$ cat config.mk
export PLATFORM = ihp-sg13g2
export DESIGN_NAME = rns_result_collector
export DESIGN_NICKNAME = d
export VERILOG_FILES = /design/src/rtl/rns_result_collector.sv
export SDC_FILE = /design/constraint.sdc
export NUM_CORES = 1
export LEC_CHECK = 0
export BUFFER_PORTS_ARGS = -buffer_cell sg13g2_buf_2
export CAP_MARGIN = 30
export CORE_MARGIN = 25
export CORE_UTILIZATION = 50
export DETAILED_ROUTE_END_ITERATION = 8
export HOLD_SLACK_MARGIN = 0.1
export PLACE_DENSITY = 0.73
export SYNTH_ARGS = -nofsm -noshare
export SYNTH_HDL_FRONTEND = slang
export SYNTH_SLANG_ARGS = --single-unit
$ cat constraint.sdc
create_clock -name clk -period 1.6 [get_ports clk]
set_input_delay 0.08 -clock clk [delete_from_list [all_inputs] [get_ports clk]]
set_output_delay 0.08 -clock clk [all_outputs]
set_load 0.01 [all_outputs]
$ cat src/rtl/rns_result_collector.sv
// rns_result_collector
// Return path for the RNS add/sub/mul units. A small tag FIFO records the op
// code of every issued operation, and results are returned strictly in issue
// order through a single registered output stage with valid/ready handshake.
// Op code 3 ("zero") completes with result 0 and never waits on a unit.

module rns_result_collector #(
  parameter int W     = 4,
  parameter int DEPTH = 4
) (
  input  logic                         clk,
  input  logic                         rst,
  input  logic                         issue_valid,
  input  logic [1:0]                   issue_sel,
  output logic                         issue_ready,
  input  logic [W-1:0]                 add_res,
  input  logic                         add_valid,
  output logic                         add_ack,
  input  logic [W-1:0]                 sub_res,
  input  logic                         sub_valid,
  output logic                         sub_ack,
  input  logic [W-1:0]                 mul_res,
  input  logic                         mul_valid,
  output logic                         mul_ack,
  output logic [W-1:0]                 res_data,
  output logic [1:0]                   res_sel,
  output logic                         res_valid,
  input  logic                         res_ready,
  output logic [$clog2(DEPTH+1)-1:0]   pending
);

  localparam int AW = $clog2(DEPTH);
  localparam int CW = $clog2(DEPTH+1);

  localparam logic [1:0] SEL_ADD  = 2'd0;
  localparam logic [1:0] SEL_SUB  = 2'd1;
  localparam logic [1:0] SEL_MUL  = 2'd2;
  localparam logic [1:0] SEL_ZERO = 2'd3;

  typedef enum logic {
    OUT_EMPTY = 1'b0,
    OUT_FULL  = 1'b1
  } out_state_t;

  out_state_t        state_reg, state_next;
  logic [W-1:0]      res_data_reg, res_data_next;
  logic [1:0]        res_sel_reg, res_sel_next;

  // Tag storage is only a handful of 2-bit entries; the head is read
  // asynchronously so a ready head can pop in the cycle after its issue.
  logic [1:0]        tag_mem [DEPTH];
  logic [AW-1:0]     rd_ptr_reg, wr_ptr_reg;
  logic [CW-1:0]     count_reg;

  logic [1:0]        head;
  logic              fifo_empty;
  logic              push;
  logic              eligible;
  logic              pop;
  logic [W-1:0]      head_res;

  assign head        = tag_mem[rd_ptr_reg];
  assign fifo_empty  = (count_reg == '0);
  // Readiness depends only on the registered count: no bypass when full.
  assign issue_ready = (count_reg != CW'(DEPTH));
  assign push        = issue_valid && issue_ready && !rst;

  // Head eligibility: the matching unit must be valid, zero ops always are.
  always_comb begin
    eligible = 1'b0;
    head_res = '0;
    if (!fifo_empty) begin
      case (head)
        SEL_ADD:  begin eligible = add_valid; head_res = add_res; end
        SEL_SUB:  begin eligible = sub_valid; head_res = sub_res; end
        SEL_MUL:  begin eligible = mul_valid; head_res = mul_res; end
        default:  begin eligible = 1'b1;      head_res = '0;      end
      endcase
    end
  end

  // Gating with rst keeps every ack low while reset is asserted.
  assign pop     = eligible && ((state_reg == OUT_EMPTY) || res_ready) && !rst;
  assign add_ack = pop && (head == SEL_ADD);
  assign sub_ack = pop && (head == SEL_SUB);
  assign mul_ack = pop && (head == SEL_MUL);

  // Output stage next state: load on pop, drain when consumed, else hold.
  always_comb begin
    state_next    = state_reg;
    res_data_next = res_data_reg;
    res_sel_next  = res_sel_reg;
    if (pop) begin
      state_next    = OUT_FULL;
      res_data_next = head_res;
      res_sel_next  = head;
    end else if ((state_reg == OUT_FULL) && res_ready) begin
      state_next    = OUT_EMPTY;
    end
  end

  // Output stage registers.
  always_ff @(posedge clk) begin
    if (rst) begin
      state_reg    <= OUT_EMPTY;
      res_data_reg <= '0;
      res_sel_reg  <= '0;
    end else begin
      state_reg    <= state_next;
      res_data_reg <= res_data_next;
      res_sel_reg  <= res_sel_next;
    end
  end

  // Tag write; contents need no reset because the count qualifies them.
  always_ff @(posedge clk) begin
    if (push) begin
      tag_mem[wr_ptr_reg] <= issue_sel;
    end
  end

  // FIFO pointers (wrap naturally, DEPTH is a power of 2) and occupancy.
  always_ff @(posedge clk) begin
    if (rst) begin
      rd_ptr_reg <= '0;
      wr_ptr_reg <= '0;
      count_reg  <= '0;
    end else begin
      if (push) wr_ptr_reg <= wr_ptr_reg + AW'(1);
      if (pop)  rd_ptr_reg <= rd_ptr_reg + AW'(1);
      case ({push, pop})
        2'b10:   count_reg <= count_reg + CW'(1);
        2'b01:   count_reg <= count_reg - CW'(1);
        default: count_reg <= count_reg;
      endcase
    end
  end

  assign res_data  = res_data_reg;
  assign res_sel   = res_sel_reg;
  assign res_valid = (state_reg == OUT_FULL);
  assign pending   = count_reg;

endmodule

# Yosys cells after proc, flatten, opt, wreduce, memory -nomap -nowiden
# Memory sizes are Yosys's and may differ from the RTL's. A register that Yosys moved wholly into a read port is not among the register bits.
# Cells that the tools add are included.
[totals] word_cells=42 n_memories=1 reg_bits=14 mem_bits_rw=8 output_inout_bits=14 input_bits=21
[memory_table] name="tag_mem" depth=4 word_bits=2 read_ports=1 rd_clocked_by_memory_dff=1 wr=1 line_no="51" text="logic [1:0] tag_mem [DEPTH];"
[classes] bitwise_logic=1 eq_ne=5 n_reduce_logical=14 add_sub_neg=4 muxes=11
[ops] operator="$pmux W4 S3" count=1
[ops] operator="$logic_and A1 B1 Y1" count=8
[ops] operator="$pmux W3 S2" count=1
[ops] operator="$mux W1" count=5
[ops] operator="$add A2 B1 Y2 const B" count=2
[ops] operator="$eq A2 B1 Y1 const B" count=2
[ops] operator="$eq A2 B2 Y1 const B" count=2
[ops] operator="$mux W2" count=2
[ops] operator="$mux W4" count=1
[ops] operator="$reduce_bool A2 Y1" count=2
[ops] operator="$add A3 B1 Y3 const B" count=1
[ops] operator="$logic_not A3 Y1" count=1
[ops] operator="$ne A3 B3 Y1 const B" count=1
[ops] operator="$pmux W1 S3" count=1
[ops] operator="$sub A3 B1 Y3 const B" count=1
[ops] operator="$logic_not A2 Y1" count=1
[ops] operator="$logic_not A1 Y1" count=1
[ops] operator="$logic_or A1 B1 Y1" count=1
[ops] operator="$not A1 Y1" count=1

# Depth between registers and ports, before layout
# Gate-level depths: netlist of the first run.
[logic_depth] word_depth=7 depth_mapped=7

# Worst setup path before layout of the first run
# OpenSTA, ideal clock, no wires.
[synth_timing] path_type="reg-to-reg" startpoint="register (tool-made name)" endpoint="register count_reg[2], in the netlist pending[2]" setup_time_ns=0.138 path_buffers=2 t_required_ns=1.462 arrival_ns=1.161 path_stages_with_launch=8 setup_slack_ns=0.301 synth_period_minus_slack_ns=1.299 path_cell_list="dfrbpq_1 > mux4_1 > mux2_1 > a221oi_1 > buf_4 > buf_8 > o21ai_1 > a221oi_1"
[synth_rtl] element="to (signal assigned)" line_no="132" text="2'b10: count_reg <= count_reg + CW'(1);"
[synth_rtl] element="to (signal assigned)" line_no="133" text="2'b01: count_reg <= count_reg - CW'(1);"
[synth_rtl] element="to (signal assigned)" line_no="134" text="default: count_reg <= count_reg;"
[synth_rtl] element="to (decl)" line_no="53" text="logic [CW-1:0] count_reg;"

==> results.cfg, run 1 <==
[outcome]
status = completed

[critical_path]
critPathKind = reg -> reg
rr_endpoint = rd_ptr_reg[1]
crit_chain = mux4_1, mux2_1, a221oi_1, buf_2, buf_1, buf_1, nand2_1, o21ai_1
r2r.worst_path.cells = 8
crit_required_ps = 1670
max_stage_delay_ps = 280
endpoint_kind = flop
cpMostUsedCell = buf_1
cp.arrival_ps = 1570
cp_slowest_cell = mux4_1
startpoint_type = flop
ff2ff_setup_slack_ps = 110
cp_max_fo = 7

[placement]
place.gp.congestion = 0.573
io_buffers = 34
dp.final_hpwl_um = 3720
post-place-ws_ps = 81.0

[floorplanning]
die-area_sq_um = 13900
start_util = 0.533
fp.dieW_um = 118
taps = 0
dieHeight_um = 118
rows = 17
io_pins = 35
core_area_sq_um = 4320

[sta]
min_period_over_period = 0.932
drv_slew = 0
drv_fanout = 0
skew_ps = 8.25
setup_tns_ps = 0
layout_setup_ws_ps = 108
post-route-min-period_ps = 1490
finalHoldViolations = 0
slew_headroom = 0.928
setup_violations = 0
holdWs_ps = 135
fmax_mhz = 670
tightest_slew_ps = 179

[clocking]
cts_buffers = 5
insertion_delay_ps = 210
cts_sinks = 24
root_buffer = buf_2
cts.clk_slew.worst_paths_ps = 70
htreeDepth = 2
cts_max_path_buffers = 2
cts_tree = built

[cells_and_area]
diodes = 0
syn_to_final_growth_pct = 28.4
postLayoutCoreUtil = 0.685
nets = 225
drive_gt1_frac = 0.213
largest_reg_flops = 8

[route]
drt_iter0_markers = 77
vias_per_cell = 5.49
antenna_left = 0
vias = 1108
post_drt_wl_per_cell_um = 22.9
drc = 0
drtPass1Iterations = 4
routed_wl_um = 4620

[synthesis]
yosys_register_bits = 24
avgSynthCellArea_sq_um = 18.6
ys_top_cells_by_count = dfrbpq_1, mux2_1, inv_1, nor2_1, a21oi_1
synth.most_common_cell = dfrbpq_1
synth_cell_types = 28
synth_top_area_frac = 0.511
synth_area_sq_um = 2300
synth_ff_type = dfrbpq_1
seq_area_frac_synth = 0.511
yosys_warnings = 1
netlist_instances = 124
synth_top_area_cell = dfrbpq_1
synthTopCellsByArea = dfrbpq_1, mux2_1, mux4_1

[pwr]
irDropWorstVdd_v = 0.00266
p_leak_nw = 102
power.density_nw_per_um2 = 582

[min_path]
whs_endpoint = res_data[0]
hold_class = in -> reg
hold_depth = 3
worstHoldStart = mul_res[0]

[grt]
metal3_usage = 0.0712
use_metal4 = 0.000671
grt_pass1_vias = 1164
gr-total-overflow = 0
grt_pass1_wl_um = 7180
grt_usage = 0.0466
antenna_found_initial = 0
metal2_usage = 0.121
gr-max-usage-layer = Metal2
grt_max_degree = 9

[flow_run]
maxCapViolCount = 0
how the worst max path moves through the flow:
stage | from | end | slack, ps
2_1_floorplan | flop | pending[2] | 300
3_3_place_gp | flop | rd_ptr_reg[1] | 170
3_5_place_dp | flop | flop | 80
4_1_cts | flop | mul_ack | 5
5_1_grt | flop | mul_ack | -20
6_report | flop | rd_ptr_reg[1] | 110
per-layer routing:
layer	vias to the layer above	wire length, um
Metal1	585	-
Metal4	2	121
Metal3	27	1930
Metal5	-	6
Metal2	494	2560
stage by stage:
step / area (sq um) / cells / power [mW]
final: 2960 / 202 / 1.72
after global routing: 2960 / 202 / 1.81
after CTS: 2910 / 196 / 1.71
after detailed placement: 2770 / 185 / 1.52
after global placement: 2770 / 185 / 1.50
after floorplan: 2470 / 147 / 1.39
logic make-up after synthesis:
| logic type | after synthesis | synth area share |
|---|---|---|
| AND/OR/NAND/NOR | 41 | 0.157 |
| buffers and inverters | 15 | 0.0567 |
| XOR/XNOR | 5 | 0.0315 |
| multiplexers | 15 | 0.136 |
| AO/OA/AOI/OAI | 23 | 0.105 |
| other | 1 | 0.00315 |
| flip-flops | 24 | 0.511 |
report_power, final:
part	internal (mW)	switching (mW)
Combinational	0.265	0.230
Clock	0.0626	0.121
Sequential	0.979	0.0624
Total	1.31	0.413
what timing repair did:
item	CTS	global route
hold endpoints to repair	12	0
resized for setup	1	1
endpoints found under the setup margin	2	6
cloned	0	0
pin swaps	0	1
setup buffers	0	6
hold buffers	6	0
final cells by class:
| class | instances | area [sq um] |
|---|---|---|
| fill | 211 | 1360 |
| sequential | 24 | 1180 |
| multi-input combinational | 84 | 989 |
| timing repair buffer | 54 | 510 |
| tie | 24 | 174 |
| inverter | 11 | 61.7 |
| clock buffer | 5 | 45.4 |
critical path, delay by kind of cell (launching register included):
| kind | cells | cell delay (ps) |
|---|---|---|
| flops | 1 | 220 |
| buf+inv | 3 | 370 |
| mux | 2 | 420 |
| compound gates | 2 | 250 |
| simple gates | 1 | 100 |
placed cells by master (no fill, tap or decap), drive strengths merged:
| cell | n |
|---|---|
| a221oi | 2 |
| a21o | 4 |
| nor2b | 3 |
| a22oi | 4 |
| buf | 53 |
| mux4 | 2 |
| or3 | 1 |
| inv | 11 |
| nand2b | 6 |
| tiehi | 24 |
| nand3 | 4 |
| and3 | 1 |
| nor2 | 10 |
| nand2 | 6 |
| a21oi | 8 |
| o21ai | 5 |
| mux2 | 13 |
| and2 | 3 |
| dlygate4sd3 | 6 |
| nand3b | 2 |
| xor2 | 1 |
| nand4 | 2 |
| dfrbpq | 24 |
| nor3 | 3 |
| xnor2 | 4 |
Power figures use the tool's default switching activity.
==> run 2: changes to the inputs <==
Settings changed: ABC_AREA set to 1, CORE_ASPECT_RATIO set to 1.2, PLACE_DENSITY 0.73 to 0.72.
==> run 2 against run 1 <==
Area after synthesis is 3.2% higher. Total power grew 6.8%. Combinational power up 8.1%. Setup slack gained 16 ps. Via count rose by 6.9%. Non-clock buffer count shrank 15. Count of clock-buffer cells in the layout unchanged. Largest cell class unchanged. Highest routed layer is now Metal4.
==> results.cfg, run 2 <==
[critical_path]
ff2ff_setup_slack_ps = 300
cp_max_fo = 7
critPathKind = reg -> out
endpoint_kind = primary output
cp.arrival_ps = 1400
r2r.worst_path.cells = 12
startpoint_type = flop
crit_required_ps = 1520
rr_endpoint = res_data[0]

[synthesis]
yosys_register_bits = 24
synth_area_sq_um = 2380
seq_area_frac_synth = 0.495
synth_top_area_frac = 0.495
netlist_instances = 168
synth_top_area_cell = dfrbpq_1
yosys_warnings = 1
synth.most_common_cell = nand2_1
synthTopCellsByArea = dfrbpq_1, nand2_1, nor2_1
ys_top_cells_by_count = nand2_1, dfrbpq_1, nor2_1
avgSynthCellArea_sq_um = 14.1
synth_ff_type = dfrbpq_1
synth_cell_types = 24

[floorplanning]
dieHeight_um = 126
fp.dieW_um = 113
die-area_sq_um = 14200
io_pins = 35
rows = 19
core_area_sq_um = 4480
start_util = 0.530
taps = 0

[clocking]
cts.clk_slew.worst_paths_ps = 50
root_buffer = buf_4
insertion_delay_ps = 200
cts_max_path_buffers = 2
cts_buffers = 5
htreeDepth = 2
cts_sinks = 24
cts_tree = built

[sta]
setup_tns_ps = 0
holdWs_ps = 121
min_period_over_period = 0.922
drv_fanout = 0
post-route-min-period_ps = 1480
tightest_slew_ps = 193
finalHoldViolations = 0
layout_setup_ws_ps = 124
rsz0062_at_grt = false
fmax_mhz = 678
slew_headroom = 0.923
drv_slew = 0
setup_violations = 0
skew_ps = 5.63

[placement]
post-place-ws_ps = 269
post_dp_cell_area_sq_um = 2850
dp.final_hpwl_um = 3990
place.gp.congestion = 0.523
io_buffers = 34

[cells_and_area]
drive_gt1_frac = 0.227
syn_to_final_growth_pct = 23.7
layout_common_cells = nand2_1, buf_2, tiehi
diodes = 0
nFillCells = 256
final_common_cell = nand2_1
nets = 256
largest_reg_flops = 8
fin_area_sq_um = 2940

[grt]
grt_pass1_vias = 1212
grt_usage = 0.0490
grt_max_degree = 8
gr-total-overflow = 0
grt_pass1_wl_um = 7420
antenna_found_initial = 0

[route]
vias = 1184
drtPass1Iterations = 4
drt_iter0_markers = 52
vias_per_cell = 5.08
routed_wl_um = 4740
antenna_left = 0
post_drt_wl_per_cell_um = 20.3
drc = 0

[min_path]
hold_depth = 3
whs_endpoint = tag_mem[1][0]
hold_class = in -> reg
worstHoldStart = issue_sel[0]

[outcome]
status = completed

[pwr]
irDropWorstVdd_v = 0.00620
power.density_nw_per_um2 = 625
p_leak_nw = 106
p_total_mw = 1.84

[flow_run]
maxCapViolCount = 0
[run 2: cell types whose count changed in the layout (fill, tap and decap cells not counted), sizes merged, moves of 6 or more]
| cell | change |
|---|---|
| nand2 | +46 |
| o21ai | +6 |
| nand3 | +7 |
| buf | -10 |
| nor2b | +7 |
| nor2 | +9 |
| mux2 | -13 |
[run 2: kinds of logic after synthesis]
family | share of synthesized area
DFF | 0.495
and+or+nand+nor | 0.361
xor gates and xnor gates | 0.00611
AOI/OAI and AO/OA | 0.0802
buffers and inverters | 0.0550
other | 0.00305
[run 2: area by class of cell]
class	count	area, sq um	share of cell area
clock buffers	5	72.6	0.0247
inverters	16	99.8	0.0339
multi-input cells	125	1060	0.362
flip-flops and latches	24	1180	0.400
tie cells	24	174	0.0592
repair buffers	39	354	0.120
[run 2: worst max path at each step]
stage	depth (start not counted)	slack, ps	end
after floorplan	12	450	flop
after global placement	13	340	pending[1]
after detailed placement	13	270	pending[1]
after CTS	11	70	add_ack
after global routing	11	0.2	mul_ack
final	11	120	mul_ack
[run 2: power breakdown]
part / switching (mW) / internal [mW]
registers: 0.0623 / 0.996
clock network: 0.129 / 0.115
logic: 0.311 / 0.224
total: 0.502 / 1.34
[run 2: metal layers]
layer / wire length, um / vias up / GRT usage
Metal3: 1840 / 26 / 0.0697
Metal2: 2700 / 497 / 0.130
Metal5: 0 / - / 0
Metal4: 198 / 0 / 0.00365
Metal1: - / 661 / -
[run 2: critical path, stage by stage, from the launching register on]
cell and delay, ps:
dfrbpq_2 240, inv_4 50, nand2_1 40, nor2b_2 100
nor2_2 70, nor2_2 110, nand2_1 80, nand2_2 50
nand2_2 100, buf_1 170, nor2_1 80, buf_2 100
[run 2: repair_timing]
item                                    4_1_cts  5_1_grt
hold buffers                                  1        0
endpoints found under the setup margin        0        2
resized for setup                             0        1
setup buffers                                 0        0
endpoints found under the hold margin         2        0
[run 2: per-stage QoR]
| step | util | instances |
|---|---|---|
| 2_1_floorplan | - | 191 |
| 3_3_place_gp | 0.636 | 227 |
| 4_1_cts | 0.656 | 233 |
| 5_1_grt | 0.656 | 233 |
| 3_5_place_dp | 0.636 | 227 |
| 6_report | 0.656 | 233 |
==> run 3: changes to the inputs <==
--- a/config.mk
+++ b/config.mk
@@ -8,3 +8,3 @@
 export ABC_AREA = 1
-export BUFFER_PORTS_ARGS = -buffer_cell sg13g2_buf_2
+export BUFFER_PORTS_ARGS = -buffer_cell sg13g2_buf_1
 export CAP_MARGIN = 30
==> constraint.sdc (replaced) <==
create_clock -name clk -period 1.6 [get_ports clk]
set_input_delay 0.32 -clock clk [delete_from_list [all_inputs] [get_ports clk]]
set_output_delay 0.32 -clock clk [all_outputs]
set_load 0.01 [all_outputs]
==> run 3 against run 2 <==
First-iteration DRC count is 1.9% lower. Largest cell class unchanged. Fmax fell by 5.3%. Setup slack lost 83 ps. Sequential share of layout area decreased by 0.69 points. Final area up 1.9%. Hold slack better by 190 ps. Critical path type unchanged. Critical path depth did not move. Register-to-register slack worse by 130 ps.
==> results.cfg, run 3 (same netlist as run 2, synthesis figures left out) <==
[min_path]
hold_class = reg -> reg
hold_depth = 2
whs_endpoint = tag_mem[1][0]
worstHoldStart = tag_mem[1][0]

[placement]
post-place-ws_ps = 111
dp.final_hpwl_um = 4170
place.gp.congestion = 0.540
io_buffers = 34

[critical_path]
cpMostUsedCell = nand2_2
cpLargestDelayFamily = simple AND/OR/NAND/NOR gates
r2r.worst_path.cells = 14
critical_path_buf_inv_count = 3
cp.arrival_ps = 1240
endpoint_kind = primary output
max_stage_delay_ps = 230
critPathKind = reg -> out
rr_endpoint = pending[2]
startpoint_type = flop
cp_max_fo = 7
crit_chain = buf_1, nand2_1, nand3_1, nand2_2, nand3_1, nand2_2, nand2_2, nand2_2, buf_2, nor2_2, buf_2
ff2ff_setup_slack_ps = 170
crit_required_ps = 1280
cp_slowest_cell = dfrbpq_2

[grt]
grt_usage = 0.0543
grt_max_degree = 9
grt_pass1_vias = 1253
grt_pass1_wl_um = 8090
antenna_found_initial = 0
gr-total-overflow = 0

[route]
antenna_left = 0
highest_layer = Metal4
vias = 1257
drt_iter0_markers = 51
wl_metal4_um = 242
post_drt_wl_per_cell_um = 21.4
drtPass1Iterations = 4
wl_metal2_um = 3030
metal3_length_um = 1940
vias_per_cell = 5.17
drc = 0
routed_wl_um = 5210

[clocking]
cts.clk_slew.worst_paths_ps = 50
insertion_delay_ps = 200
cts_max_path_buffers = 2
htreeDepth = 2
cts_sinks = 24
ctsHoldBuffers = 0
cts_buffers = 5
root_buffer = buf_4
cts_tree = built

[sta]
holdWs_ps = 306
setup_violations = 0
drv_fanout = 0
fmax_mhz = 642
min_period_over_period = 0.974
skew_ps = 4.00
drv_slew = 0
tightest_slew_ps = 212
rsz0062_at_grt = true
layout_setup_ws_ps = 41.8
slew_headroom = 0.915
finalHoldViolations = 0
post-route-min-period_ps = 1560

[cells_and_area]
layout_common_cells = buf_1, nand2_1, tiehi
syn_to_final_growth_pct = 26.1
nets = 266
final_common_cell = buf_1
postLayoutCoreUtil = 0.669
drive_gt1_frac = 0.148
largest_reg_flops = 8
diodes = 0

[floorplanning]
core_area_sq_um = 4480
io_pins = 35
fp.dieW_um = 113
taps = 0
rows = 19
dieHeight_um = 126
start_util = 0.530
die-area_sq_um = 14200

[outcome]
status = completed

[pwr]
irDropWorstVdd_v = 0.0122
p_leak_nw = 107
power.density_nw_per_um2 = 635

[flow_run]
maxCapViolCount = 0
[run 3: routing by layer]
layer   vias up  track usage
Metal5        -            0
Metal4        0      0.00398
Metal3       37       0.0725
Metal2      538        0.150
Metal1      682            -
[run 3: worst max-delay path by stage]
| stage | end | slack [ps] | depth (start not counted) |
|---|---|---|---|
| floorplan | sub_ack | 260 | 12 |
| global route | sub_ack | -50 | 12 |
| finish | mul_ack | 40 | 11 |
| global placement | sub_ack | 170 | 12 |
| CTS | sub_ack | 5 | 12 |
| detailed placement | sub_ack | 110 | 12 |
[run 3: what timing repair did]
item / 4_1_cts / 5_1_grt
resized for setup: 1 / 17
pin swaps: 1 / 4
setup endpoints to repair: 3 / 3
setup buffers: 6 / 5
[run 3: layout make-up]
cell class,instances,area (sq um)
fill,227,1480
clock buffer,5,72.6
timing repair buffer,49,361
tie,24,174
multi-input combinational,125,1110
inverter,16,99.8
sequential,24,1180
[run 3: where the power goes]
| part | total (mW) | internal [mW] | switching [mW] |
|---|---|---|---|
| sequential | 1.06 | 0.996 | 0.0626 |
| combinational | 0.594 | 0.246 | 0.348 |
| clock | 0.250 | 0.115 | 0.134 |
| total | 1.90 | 1.36 | 0.545 |
[run 3: per-stage QoR]
stage | cells | TNS [ps] | total power, mW | cell area [sq um]
finish | 243 | 0 | 1.90 | 3000
global route | 243 | -83.3 | 2.02 | 3000
CTS | 238 | 0 | 1.85 | 2910
detailed placement | 227 | 0 | 1.58 | 2790
global placement | 227 | 0 | 1.56 | 2790
floorplan | 191 | 0 | 1.43 | 2540
[run 3: tightest hold or removal path: cells and delay by family, from the launching register on]
family | cells | cell delay, ps
DFF | 1 | 190
AOI/OAI and AO/OA | 1 | 40
and+or+nand+nor | 1 | 40
